--- src/rtl/xc_aesmix.sv ---
// xc_aesmix: AES MixColumns / InvMixColumns ISE unit, one 32-bit column per op.
// Build macro XC_AESMIX_RESULT_GATE_EN zeroes result whenever ready is low.
module xc_aesmix #(
  parameter logic FAST = 1'b0
) (
  input  logic        clock,
  input  logic        reset,
  input  logic        flush,
  input  logic        valid,
  input  logic [31:0] rs1,
  input  logic [31:0] rs2,
  input  logic        enc,
  output logic        ready,
  output logic [31:0] result
);

  function automatic logic [7:0] xt(input logic [7:0] x);
    return {x[6:0], 1'b0} ^ (x[7] ? 8'h1b : 8'h00);
  endfunction

  // One output byte; a is the byte at the output's own position.
  function automatic logic [7:0] mix(
    input logic       e,
    input logic [7:0] a,
    input logic [7:0] b,
    input logic [7:0] c,
    input logic [7:0] d
  );
    logic [7:0] a2, a4, a8, b2, b4, b8;
    logic [7:0] c2, c4, c8, d2, d4, d8;
    a2 = xt(a); a4 = xt(a2); a8 = xt(a4);
    b2 = xt(b); b4 = xt(b2); b8 = xt(b4);
    c2 = xt(c); c4 = xt(c2); c8 = xt(c4);
    d2 = xt(d); d4 = xt(d2); d8 = xt(d4);
    if (e)
      return a2 ^ b2 ^ b ^ c ^ d;
    return (a8 ^ a4 ^ a2) ^ (b8 ^ b2 ^ b)
         ^ (c8 ^ c4 ^ c) ^ (d8 ^ d);
  endfunction

  // Gated so the multipliers stay quiet while idle.
  logic [3:0][7:0] b;
  assign b = {rs2[31:16], rs1[15:0]} & {32{valid}};

  logic unused_ops;
  assign unused_ops = ^{rs1[31:16], rs2[15:0]};

  logic        rdy;
  logic [31:0] res;

  if (FAST) begin : g_fast
    logic unused_seq;
    assign unused_seq = clock ^ reset ^ flush;
    assign rdy = valid;
    assign res = {
      mix(enc, b[3], b[0], b[1], b[2]),
      mix(enc, b[2], b[3], b[0], b[1]),
      mix(enc, b[1], b[2], b[3], b[0]),
      mix(enc, b[0], b[1], b[2], b[3])
    };
  end else begin : g_seq
    typedef enum logic [1:0] {S0, S1, S2, S3} state_t;
    state_t          state_q, state_d;
    logic [2:0][7:0] r_q, r_d;
    logic [1:0]      k;
    logic [7:0]      o;

    assign k = state_q;
    assign o = mix(enc, b[k], b[k + 2'd1],
                   b[k + 2'd2], b[k + 2'd3]);

    always_comb begin
      state_d = state_q;
      r_d     = r_q;
      if (flush) begin
        state_d = S0;
      end else if (valid) begin
        unique case (state_q)
          S0: begin r_d[0] = o; state_d = S1; end
          S1: begin r_d[1] = o; state_d = S2; end
          S2: begin r_d[2] = o; state_d = S3; end
          S3: state_d = S0;
          default: state_d = S0;
        endcase
      end
    end

    always_ff @(posedge clock or posedge reset) begin
      if (reset) begin
        state_q <= S0;
        r_q     <= '0;
      end else begin
        state_q <= state_d;
        r_q     <= r_d;
      end
    end

    assign rdy = valid && (state_q == S3);
    assign res = {o, r_q[2], r_q[1], r_q[0]};
  end

  assign ready = rdy;
`ifdef XC_AESMIX_RESULT_GATE_EN
  assign result = rdy ? res : 32'h0;
`else
  assign result = res;
`endif

endmodule
--- config.mk ---
export PLATFORM = asap7
export DESIGN_NAME = xc_aesmix
export DESIGN_NICKNAME = d
export VERILOG_FILES = /design/src/rtl/xc_aesmix.sv
export SDC_FILE = /design/constraint.sdc
export NUM_CORES = 1
export LEC_CHECK = 0
export BUFFER_PORTS_ARGS = -buffer_cell BUFx2_ASAP7_75t_R
export CORE_MARGIN = 2
export CORE_UTILIZATION = 55
export CORNER = TC
export DETAILED_ROUTE_END_ITERATION = 8
export PLACE_DENSITY = 0.8
export SLEW_MARGIN = 20
export SYNTH_ARGS = -nofsm -noshare
export SYNTH_HDL_FRONTEND = slang
export SYNTH_SLANG_ARGS = --single-unit
--- constraint.sdc ---
# times in ps, capacitances in fF
create_clock -name clock -period 570 [get_ports clock]
set_input_delay 28.5 -clock clock [delete_from_list [all_inputs] [get_ports clock]]
set_output_delay 28.5 -clock clock [all_outputs]
set_load 0.5 [all_outputs]
Word level (Yosys, flattened, before mapping)
Cells that the tools add are included.

storage, ports and cells
  register bits after elaboration = 26
  bits of input ports = 69
  word-level logic and storage cells = 74

cells by class
  add/sub/neg operators = 3
  magnitude comparators = 4
  eq/ne operators = 3
  mux-type cells = 26
  bitwise logic cells = 28
  reduce and logical (&&, ||, !) cells = 6

operator list
  kind                                                 count
  XOR 8 bit                                            14
  XOR 8 x 5 -> 8 bit                                   12
  binary-select mux 8 bit (select 2 bit)               4
  2-to-1 mux 5 bit                                     12
  2-to-1 mux 8 bit                                     6
  AND 32 bit                                           1
  < comparator 2 x 3 -> 1 bit (second input constant)  4
  AND reduction 3 bit                                  3
  case mux 2 bit (4 select lines)                      1
  adder 2 bit (second input constant)                  2
  == test 2 bit (second input constant)                2
  2-to-1 mux 2 bit                                     2
  adder 2 x 1 -> 2 bit (second input constant)         1
  == test 2 x 1 -> 1 bit (second input constant)       1
  zero test 2 bit                                      1
  nonzero test 2 bit                                   1
  logical AND 1 bit                                    1
  2-to-1 mux 1 bit                                     1
  inverter 1 bit                                       1

Depth between registers and ports, before layout
Gate-level depths: netlist (run 1).

  depth in word-level cells = 15
  mapped depth = 13
  mapped depth without buffers = 10

Worst setup path after synthesis (run 1)
Ideal clock, no wire load.

  path type = reg-to-reg
  start point = reg g_seq.state_q[0], in the netlist g_seq.k[0]
  end point = reg g_seq.r_q, in the netlist result[11]
  data arrival time = 414.4 ps
  setup slack = 134.7 ps
  cell stages (with the launch flop) = 13
  clock period less this slack = 435.3 ps
  cell sequence = DFFASRHQNx1 BUFx6f BUFx6f AND2x2 AO21x1 AND2x2 AOI21x1 XNOR2x2 XNOR2x2 XNOR2x1 XNOR2x2 XOR2x2 OA222x2

on the way
  longest elaborated chain between the ends = 13
  elaborated cells on any way between the ends = 51

RTL lines
  element                                                 RTL line  text
  from (decl)                                             63        state_t state_q, state_d;
  from (signal assigned)                                  93        state_q <= state_d;
  adder 2 x 1 -> 2 bit                                    69        assign o = mix(enc, b[k], b[k + 2'd1],
  binary-select mux 8 bit (select 2 bit)                  69
  2-to-1 mux 8 bit (not written as such)                  69
  2-to-1 mux 5 bit or XOR 8 x 5 -> 8 bit (tied branches)  18        return {x[6:0], 1'b0} ^ (x[7] ? 8'h1b : 8'h00);
  XOR 8 x 5 -> 8 bit                                      18
  XOR 8 x 5 -> 8 bit or 2-to-1 mux 5 bit (tied branches)  18
  XOR 8 x 5 -> 8 bit                                      18
  XOR 8 bit (3 in a row)                                  37        return (a8 ^ a4 ^ a2) ^ (b8 ^ b2 ^ b)
  XOR 8 bit (2 in a row)                                  38        ^ (c8 ^ c4 ^ c) ^ (d8 ^ d);
  2-to-1 mux 8 bit                                        37
  to (signal assigned)                                    94        r_q <= r_d;
  to (decl)                                               64        logic [2:0][7:0] r_q, r_d;

Several ways; a longest one is shown, not always the timed one. The select of a mux whose other input is x is not followed.
A chain may end at the register's enable or synchronous reset.

Final worst setup path (run 1)
  start point = reg g_seq.state_q[0], in the netlist g_seq.k[0]
  end point = out result[27]

on the way
  longest elaborated chain between the ends = 13
  elaborated cells on any way between the ends = 49

RTL lines
  element                                                 RTL line  text
  adder 2 x 1 -> 2 bit                                    69
  binary-select mux 8 bit (select 2 bit)                  69
  2-to-1 mux 8 bit (not written as such)                  69
  2-to-1 mux 5 bit or XOR 8 x 5 -> 8 bit (tied branches)  18
  XOR 8 x 5 -> 8 bit                                      18
  XOR 8 x 5 -> 8 bit or 2-to-1 mux 5 bit (tied branches)  18
  XOR 8 x 5 -> 8 bit                                      18
  XOR 8 bit (3 in a row)                                  37
  XOR 8 bit (2 in a row)                                  38
  2-to-1 mux 8 bit (*)                                    37
  to (decl)                                               14        output logic [31:0] result

Every way passes the cells marked *; elsewhere a longest branch is shown, timed or not. The select of a mux whose other input is x is not followed.

==> impl_metrics.csv, run 1 <==
group,metric,value,unit
power_and_ir_drop,cellPowerDensity,7360,mW/mm^2
floorplanning,design.die.area,203,um^2
sta,relSlewSlack,0.330,
routing,drt_iter0_drc,135,
clock_tree,path_clk_slew,43,ps
yosys,mappedNetlistArea,57.9,um^2
critical_path,cp.arrival,524,ps
yosys,dominantRegCellSynth,"DFFASRHQNx1",
routing,routed_via_density,6.79,
sta,finalCritPeriodShare,0.969,
sta,rsz0062_at_grt,"false",
grt,grt_pass1_vias,3937,
floorplanning,start_util,0.570,
routing,final_antenna_net_count,0,
sta,maxClockFrequency,1810,MHz
critical_path,crit_type,"reg2out",
status,status,"finished, final reports clean",
yosys,synthXorXnorAreaFrac,0.213,
power_and_ir_drop,leakage,47.4,nW
routing,dr_total_vias,4295,
floorplanning,dieWidth,14.3,um
grt,grt_max_degree,72,
final_layout,fill_cells,577,
placement,post-place-ws,60.9,ps
sta,min_period,552,ps
placement,port_buffers,69,
final_layout,utilization,0.639,
worst_hold_path,hold_path_class,"in2reg",
critical_path,r2r_slack,91,ps
final_layout,mostFrequentLayoutCell,"BUFx2",
critical_path,endpoint_kind,"output pin",
yosys,synth_seq_cells,26,
final_layout,diodes,0,
floorplanning,core_area,101,um^2
sta,skew,5.19,ps
yosys,synth_comb_area_leader,"simple AND/OR/NAND/NOR gates",
power_and_ir_drop,ir_drop,3780,uV
clock_tree,clockRootBuffer,"BUFx2",
sta,hold-worst-slack,7.59,ps
yosys,syn_area_per_cell,0.119,um^2
yosys,synth-seq-area-share,0.170,
critical_path,crit_end,"result[27]",
yosys,synth_fa_ha_area_frac,0,
yosys,synthCells,485,
sta,final.setup.tns,0,ps
routing,wl_per_cell,1.86,um
final_layout,final_nets,629,
yosys,synth_async_sr_flop_share,1.00,
grt,grt_overflow,0,
clock_tree,cts_tree,"done",
routing,wl_m4,118,um
routing,wl_m2,458,um
critical_path,cp.required,542,ps
routing,drc_errors,0,
flow_run,drv_cap,0,
clock_tree,cts-buffers-inserted,3,
clock_tree,clockBufferDepth,2,
floorplanning,io_pins,102,
sta,finalSetupViolCount,0,
critical_path,startpoint_type,"register",
yosys,yosys.area_share.simple,0.294,
routing,postRouteWirelength,1180,um
sta,worst_pin_slew,215,ps
routing,drt_first_pass_iters,4,
clock_tree,clk_latency,51,ps
critical_path,crit_path_start,"g_seq.k[0]$_DFFE_PP0P_",
yosys,synth_compound_area_frac,0.241,
final_layout,layout_common_cells,"BUFx2 (73), AO21x1 (59), AND2x2 (55)",
critical_path,path_max_fanout,25,
placement,hpwl,973,um
grt,grt_use_total,0.0678,
clock_tree,cts_sinks,26,
sta,timing_hold_violations_final,0,
placement,place_congestion,0.567,
floorplanning,die_y,14.3,um
floorplanning,std_cell_rows,37,
sta,slew_violations,0,
clock_tree,htreeDepth,1,
critical_path,reg2reg_depth,11,
placement,dpl_cell_area,63.9,um^2
critical_path,r2r-start,"g_seq.k[0]$_DFFE_PP0P_",
final_layout,drive_gt1_frac,0.445,
critical_path,r2r_end,"result[11]$_DFFE_PP0P_",
grt,grt_first_pass_wirelength,1900,um
worst_hold_path,min_delay_path_depth,4,
routing,m3_length,574,um
final_layout,final_cell_area,64.8,um^2
sta,fin_ws,17.5,ps
final_layout,area_delta_synth_final,11.9,%
yosys,ys_warn_count,1,
yosys,synth_cell_types,35,
## cells in the mapped netlist, drive strengths merged, types with 8 or more instances
master / instances / area share
NAND2: 24 / 0.038
AND2: 55 / 0.083
BUF: 35 / 0.052
OA222: 9 / 0.027
AND3: 46 / 0.070
OA21: 17 / 0.030
AO21: 60 / 0.091
AOI21: 20 / 0.040
XNOR2: 57 / 0.16
INV: 38 / 0.029
OR2: 8 / 0.012
XOR2: 19 / 0.053
OR3: 11 / 0.017
NOR2: 17 / 0.026
DFFASRHQN: 26 / 0.17
## what timing repair did
item	in CTS	in global routing
endpoints found under the hold margin	2	0
setup buffers	0	2
endpoints found under the setup margin	1	2
gates cloned	0	1
hold buffers	1	0
gates resized for setup	1	2
## how the worst min path moves through the flow
stage / start / to / slack [ps]
after floorplan: flush / g_seq.k[0]$_DFFE_PP0P_ / 38
after global placement: flush / g_seq.k[0]$_DFFE_PP0P_ / 56
after detailed placement: flush / g_seq.k[0]$_DFFE_PP0P_ / 57
after CTS: flush / g_seq.k[0]$_DFFE_PP0P_ / 7
after global routing: flush / g_seq.k[0]$_DFFE_PP0P_ / 5
final: flush / g_seq.k[0]$_DFFE_PP0P_ / 8
## critical path: stages, from the launching register on
cell	delay, ps
DFFASRHQNx1	81
BUFx10	39
AND2x2	29
AO21x1	36
AND4x1	25
OR4x1	47
XOR2x2	38
XNOR2x2	38
XNOR2x1	15
XNOR2x2	37
XOR2x2	39
OA21x2	24
BUFx2	18
## logic make-up after synthesis
family          count (synthesis)
compound gates                127
xor+xnor                       76
buf+inv                        73
flops                          26
other cells                     1
simple gates                  182
## layout make-up
class                           count  area (um^2)  share of cell area
Clock buffer                        4        0.394             0.00608
Inverter                           38         1.68              0.0259
Multi-Input combinational cell    385         43.3               0.668
Sequential cell                    26         9.86               0.152
Tap cell                           74         2.16              0.0333
Tie cell                           26         1.14              0.0176
Timing Repair Buffer               80         6.28              0.0970
## flip-flops by register name, summed over array words and instances, names as in the netlist
name and flops:
g_seq.k 2, result 24
## per-layer routing
metal	share of wire	up-vias	global-route usage
M3	0.49	225	0.135
M7	0	-	0
M1	-	1744	-
M2	0.39	2301	0.158
M5	0.020	0	0.0139
M4	0.10	25	0.0208
M6	0	0	0
## power breakdown
part / total [mW] / leakage [nW] / internal [mW] / switching, mW
logic: 0.348 / 42.3 / 0.194 / 0.154
clock network: 0.0272 / 0.443 / 0.0114 / 0.0159
registers: 0.101 / 4.62 / 0.0884 / 0.0129
## per-stage QoR
step	instances	total power, mW
floorplan	510	0.384
global placement	625	0.447
detailed placement	625	0.453
CTS	630	0.479
global route	633	0.499
finish	633	0.477
(Power assumes the default switching activity.)
==> run 2, diff against run 1 <==
Settings changed: SETUP_SLACK_MARGIN from default to 30.0.
==> impl_metrics.csv, run 2 (same netlist as run 1, synthesis figures left out) <==
group,metric,value,unit
status,status,"finished, final reports clean",
routing,drt_first_pass_iters,4,
final_layout,drive_gt1_frac,0.478,
sta,finalSetupViolCount,0,
final_layout,fin_cells,664,
floorplanning,dieWidth,14.3,um
critical_path,startpoint_type,"register",
sta,slew_violations,0,
clock_tree,path_clk_slew,45,ps
routing,final_antenna_net_count,0,
sta,final.setup.tns,0,ps
sta,finalCritPeriodShare,0.940,
sta,rsz0062_at_grt,"true",
critical_path,path_max_fanout,8,
final_layout,diodes,0,
placement,port_buffers,69,
final_layout,largest_register_ffs,24,
power_and_ir_drop,total_power,0.512,mW
worst_hold_path,worstHoldStart,"flush",
clock_tree,clockBufferDepth,2,
power_and_ir_drop,power.switching_fraction,0.374,
clock_tree,clockRootBuffer,"BUFx2",
worst_hold_path,hold_path_class,"in2reg",
grt,grt_use_total,0.0721,
critical_path,endpoint_kind,"output pin",
power_and_ir_drop,ir_drop,4080,uV
power_and_ir_drop,cellPowerDensity,7530,mW/mm^2
critical_path,cp.arrival,507,ps
critical_path,cp.required,542,ps
clock_tree,cts_tree,"done",
clock_tree,cts_sinks,26,
placement,dp_cells,625,
critical_path,r2r-start,"g_seq.k[0]$_DFFE_PP0P_",
sta,worst_pin_slew,214,ps
floorplanning,start_util,0.570,
sta,maxClockFrequency,1870,MHz
floorplanning,io_pins,102,
floorplanning,design.die.area,203,um^2
sta,skew,6.05,ps
floorplanning,core_area,101,um^2
flow_run,drv_cap,0,
final_layout,mostFrequentLayoutCell,"BUFx2",
critical_path,r2r_slack,88,ps
routing,postRouteWirelength,1260,um
worst_hold_path,hold_end,"g_seq.k[0]$_DFFE_PP0P_",
power_and_ir_drop,comb_power_share,0.748,
placement,place_congestion,0.567,
floorplanning,die_y,14.3,um
grt,grt_first_pass_wirelength,2010,um
sta,min_period,536,ps
routing,wl_m2,465,um
routing,wl_per_cell,1.89,um
power_and_ir_drop,power_switching,0.191,mW
grt,grt_pass1_vias,4139,
routing,drc_errors,0,
power_and_ir_drop,leakage,52.0,nW
final_layout,area_delta_synth_final,17.4,%
placement,post-place-ws,60.9,ps
floorplanning,std_cell_rows,37,
grt,grt_max_degree,72,
clock_tree,htreeDepth,1,
final_layout,final_nets,660,
routing,drt_iter0_drc,107,
critical_path,reg2reg_depth,13,
clock_tree,clk_latency,52,ps
power_and_ir_drop,p_clk_frac,0.054,
final_layout,layout_common_cells,"BUFx2 (72), AO21x1 (57), AND2x2 (55)",
routing,wl_m4,128,um
routing,routed_via_density,6.77,
worst_hold_path,min_delay_path_depth,4,
critical_path,r2r_end,"result[6]$_DFFE_PP0P_",
grt,grt_overflow,0,
power_and_ir_drop,p_seq_frac,0.198,
power_and_ir_drop,p_int,0.320,mW
placement,hpwl,973,um
sta,fin_ws,34.1,ps
routing,m3_length,635,um
clock_tree,cts-buffers-inserted,3,
routing,dr_total_vias,4492,
sta,relSlewSlack,0.331,
sta,timing_hold_violations_final,0,
critical_path,crit_type,"reg2out",
==> run 2: per-layer routing <==
layer,vias to the layer above,GRT usage,part of all wire
M1,1808,-,-
M2,2425,0.159,0.37
M3,230,0.152,0.51
M4,29,0.0225,0.10
M5,0,0.0149,0.021
M6,0,0,0
M7,-,0,0
==> run 2: worst max path at each step <==
stage | slack [ps] | start | to
after floorplan | 135 | g_seq.k[0]$_DFFE_PP0P_ | result[11]$_DFFE_PP0P_
after global placement | 61 | g_seq.k[1]$_DFFE_PP0P_ | result[28]
after detailed placement | 61 | g_seq.k[1]$_DFFE_PP0P_ | result[28]
after CTS | 28 | g_seq.k[0]$_DFFE_PP0P_ | result[28]
after global routing | 22 | g_seq.k[0]$_DFFE_PP0P_ | result[28]
final | 34 | g_seq.k[0]$_DFFE_PP0P_ | result[28]
==> run 2: worst max-delay path, cell delays in order (launching register included) <==
cell and delay (ps):
DFFASRHQNx1 81, BUFx10 35, BUFx12f 19, XNOR2x2 40
AND5x1 44, OR4x1 26, XNOR2x2 43, XNOR2x1 25
XOR2x2 36, XNOR2x2 37, AND3x1 18, AO221x1 30
BUFx3 19
==> run 2: layout make-up <==
class | count | area (um^2)
Multi-Input combinational cell | 385 | 43.3
Fill cell | 558 | 33.5
Sequential cell | 26 | 9.86
Timing Repair Buffer | 111 | 9.42
Tap cell | 74 | 2.16
Inverter | 38 | 1.69
Tie cell | 26 | 1.14
Clock buffer | 4 | 0.394
==> run 2: power by group through the flow <==
| stage | sequential, mW | clock (mW) | combinational, mW |
|---|---|---|---|
| final | 0.101 | 0.0274 | 0.383 |
| after floorplan | 0.102 | 0 | 0.283 |
| after CTS | 0.102 | 0.0277 | 0.367 |
| after global routing | 0.103 | 0.0290 | 0.402 |
| after global placement | 0.104 | 0 | 0.344 |
| after detailed placement | 0.104 | 0 | 0.349 |
==> run 2: stage by stage <==
step	hold WS [ps]	util	cell area (um^2)
after floorplan	38.2	-	58.9
after global placement	56.2	0.630	63.9
after detailed placement	57.1	0.630	63.9
after CTS	6.85	0.659	66.8
after global routing	6.04	0.670	67.9
final	6.81	0.670	67.9
==> run 2: what timing repair did <==
item | CTS | global route
resized for setup | 10 | 7
hold buffers | 1 | 0
setup endpoints to repair | 4 | 6
setup buffers | 22 | 10
gates cloned | 2 | 0
pin swaps | 8 | 11
endpoints found under the hold margin | 2 | 0
==> run 3, diff against run 2 <==
--- a/config.mk
+++ b/config.mk
@@ -11,5 +11,7 @@
 export CORNER = TC
 export DETAILED_ROUTE_END_ITERATION = 8
+export HOLD_SLACK_MARGIN = 6.0
 export PLACE_DENSITY = 0.8
+export REMOVE_ABC_BUFFERS = 1
 export SETUP_SLACK_MARGIN = 30.0
 export SLEW_MARGIN = 20
==> constraint.sdc (replaced) <==
# times in ps, capacitances in fF
create_clock -name clock -period 570 [get_ports clock]
set_input_delay 57 -clock clock [delete_from_list [all_inputs] [get_ports clock]]
set_output_delay 57 -clock clock [all_outputs]
set_load 0.5 [all_outputs]
==> impl_metrics.csv, run 3 (same netlist as run 1, synthesis figures left out) <==
group,metric,value,unit
status,status,"finished, final reports clean",
final_layout,multi_input_area,43.5,um^2
clock_tree,htreeDepth,1,
final_layout,fill_cells,552,
sta,relSlewSlack,0.341,
clock_tree,hold_buffers,0,
clock_tree,clk_latency,51,ps
critical_path,endpoint_kind,"output pin",
worst_hold_path,hold_path_class,"in2reg",
clock_tree,clockRootBuffer,"BUFx2",
routing,postRouteWirelength,1210,um
final_layout,area_delta_synth_final,19.4,%
placement,port_buffers,69,
clock_tree,cts_sinks,26,
floorplanning,start_util,0.570,
critical_path,r2r_slack,108,ps
placement,place_congestion,0.558,
routing,wl_per_cell,1.81,um
clock_tree,cts-buffers-inserted,3,
sta,finalCritPeriodShare,0.961,
sta,worst_pin_slew,211,ps
routing,routed_via_density,6.74,
critical_path,startpoint_type,"register",
sta,timing_hold_violations_final,0,
final_layout,fin_cells,669,
placement,dp_cells,629,
clock_tree,clockBufferDepth,2,
final_layout,layout_common_cells,"BUFx2 (70), AND2x2 (54), AO21x1 (49)",
power_and_ir_drop,ir_drop,4720,uV
worst_hold_path,worstHoldStart,"flush",
sta,hold-worst-slack,20.4,ps
sta,skew,5.11,ps
floorplanning,std_cell_rows,37,
critical_path,cp.arrival,491,ps
sta,min_period,548,ps
sta,finalSetupViolCount,0,
floorplanning,design.die.area,203,um^2
grt,grt_pass1_vias,4197,
placement,dpl_cell_area,64.3,um^2
floorplanning,io_pins,102,
final_layout,regArea,9.86,um^2
power_and_ir_drop,leakage,53.9,nW
final_layout,mostFrequentLayoutCell,"BUFx2",
clock_tree,path_clk_slew,42,ps
final_layout,final_cell_area,69.1,um^2
routing,drt_iter0_drc,79,
grt,grt_first_pass_wirelength,1950,um
flow_run,drv_cap,0,
placement,hpwl,968,um
floorplanning,dieWidth,14.3,um
critical_path,crit_type,"reg2out",
final_layout,largest_register_ffs,24,
routing,drc_errors,0,
sta,maxClockFrequency,1830,MHz
floorplanning,core_area,101,um^2
clock_tree,cts_tree,"done",
power_and_ir_drop,cellPowerDensity,7470,mW/mm^2
final_layout,diodes,0,
sta,rsz0062_at_grt,"true",
final_layout,final_nets,665,
grt,grt_overflow,0,
routing,drt_first_pass_iters,3,
grt,grt_use_total,0.0690,
routing,dr_total_vias,4510,
critical_path,cp.required,513,ps
floorplanning,die_y,14.3,um
sta,final.setup.tns,0,ps
routing,final_antenna_net_count,0,
critical_path,crit_path_start,"g_seq.k[0]$_DFFE_PP0P_",
critical_path,r2r-start,"g_seq.k[0]$_DFFE_PP0P_",
final_layout,drive_gt1_frac,0.501,
sta,slew_violations,0,
critical_path,path_max_fanout,8,
grt,grt_max_degree,72,
[run 3: cell types whose count changed in the layout (fill, tap and decap cells not counted), sizes merged]
cell,before,now
BUF,115,120
[run 3: layout make-up]
type                       instances  share of cell area
multi-input combinational        385               0.630
timing repair buffer             116               0.149
sequential                        26               0.143
tap                               74              0.0312
inverter                          38              0.0245
tie                               26              0.0165
clock buffer                       4             0.00570
[run 3: layer usage]
metal | vias up | GRT usage | routed length, um
M6 | 0 | 0 | 0
M1 | 1817 | - | -
M4 | 26 | 0.0157 | 102
M5 | 0 | 0.0124 | 25
M7 | - | 0 | 0
M2 | 2450 | 0.158 | 477
M3 | 217 | 0.145 | 608
[run 3: worst paths after layout]
check                                         end  depth (start not counted)
setup / recovery                       result[28]                         14
hold / removal             g_seq.k[0]$_DFFE_PP0P_                          3
setup reg to reg           result[11]$_DFFE_PP0P_                         14
hold reg to reg            result[11]$_DFFE_PP0P_                          2
max in group asynchronous  g_seq.k[1]$_DFFE_PP0P_                          2
min in group asynchronous   result[1]$_DFFE_PP0P_                          2
[run 3: worst max-delay path: stages, from the launching register on]
cell and delay (ps):
DFFASRHQNx1 67, BUFx6f 26, BUFx12f 23, BUFx6f 19, AND2x2 19, AO21x1 18
AND3x1 30, AOI21x1 15, XOR2x2 41, XNOR2x2 37, XNOR2x2 31, XNOR2x2 39
AND3x1 18, AO221x1 31, BUFx3 20
[run 3: report_power, final]
| group | leakage (nW) | total, mW | internal (mW) | switching, mW |
|---|---|---|---|---|
| clock | 0.443 | 0.0268 | 0.0113 | 0.0155 |
| sequential | 4.62 | 0.101 | 0.0884 | 0.0125 |
| combinational | 48.9 | 0.388 | 0.225 | 0.163 |
[run 3: repair_timing]
item / in CTS / in global routing
resized for setup: 21 / 8
endpoints found under the setup margin: 8 / 8
pin swaps: 17 / 14
setup buffers: 29 / 5
cloned: 2 / 0
[run 3: through the flow]
step / power [mW] / setup WS, ps / util
6_report: 0.516 / 22.1 / 0.681
5_1_grt: 0.538 / 9.65 / 0.681
4_1_cts: 0.513 / 28.7 / 0.675
3_5_place_dp: 0.454 / 32.2 / 0.634
3_3_place_gp: 0.449 / 33.7 / 0.634
2_1_floorplan: 0.373 / -135 / -
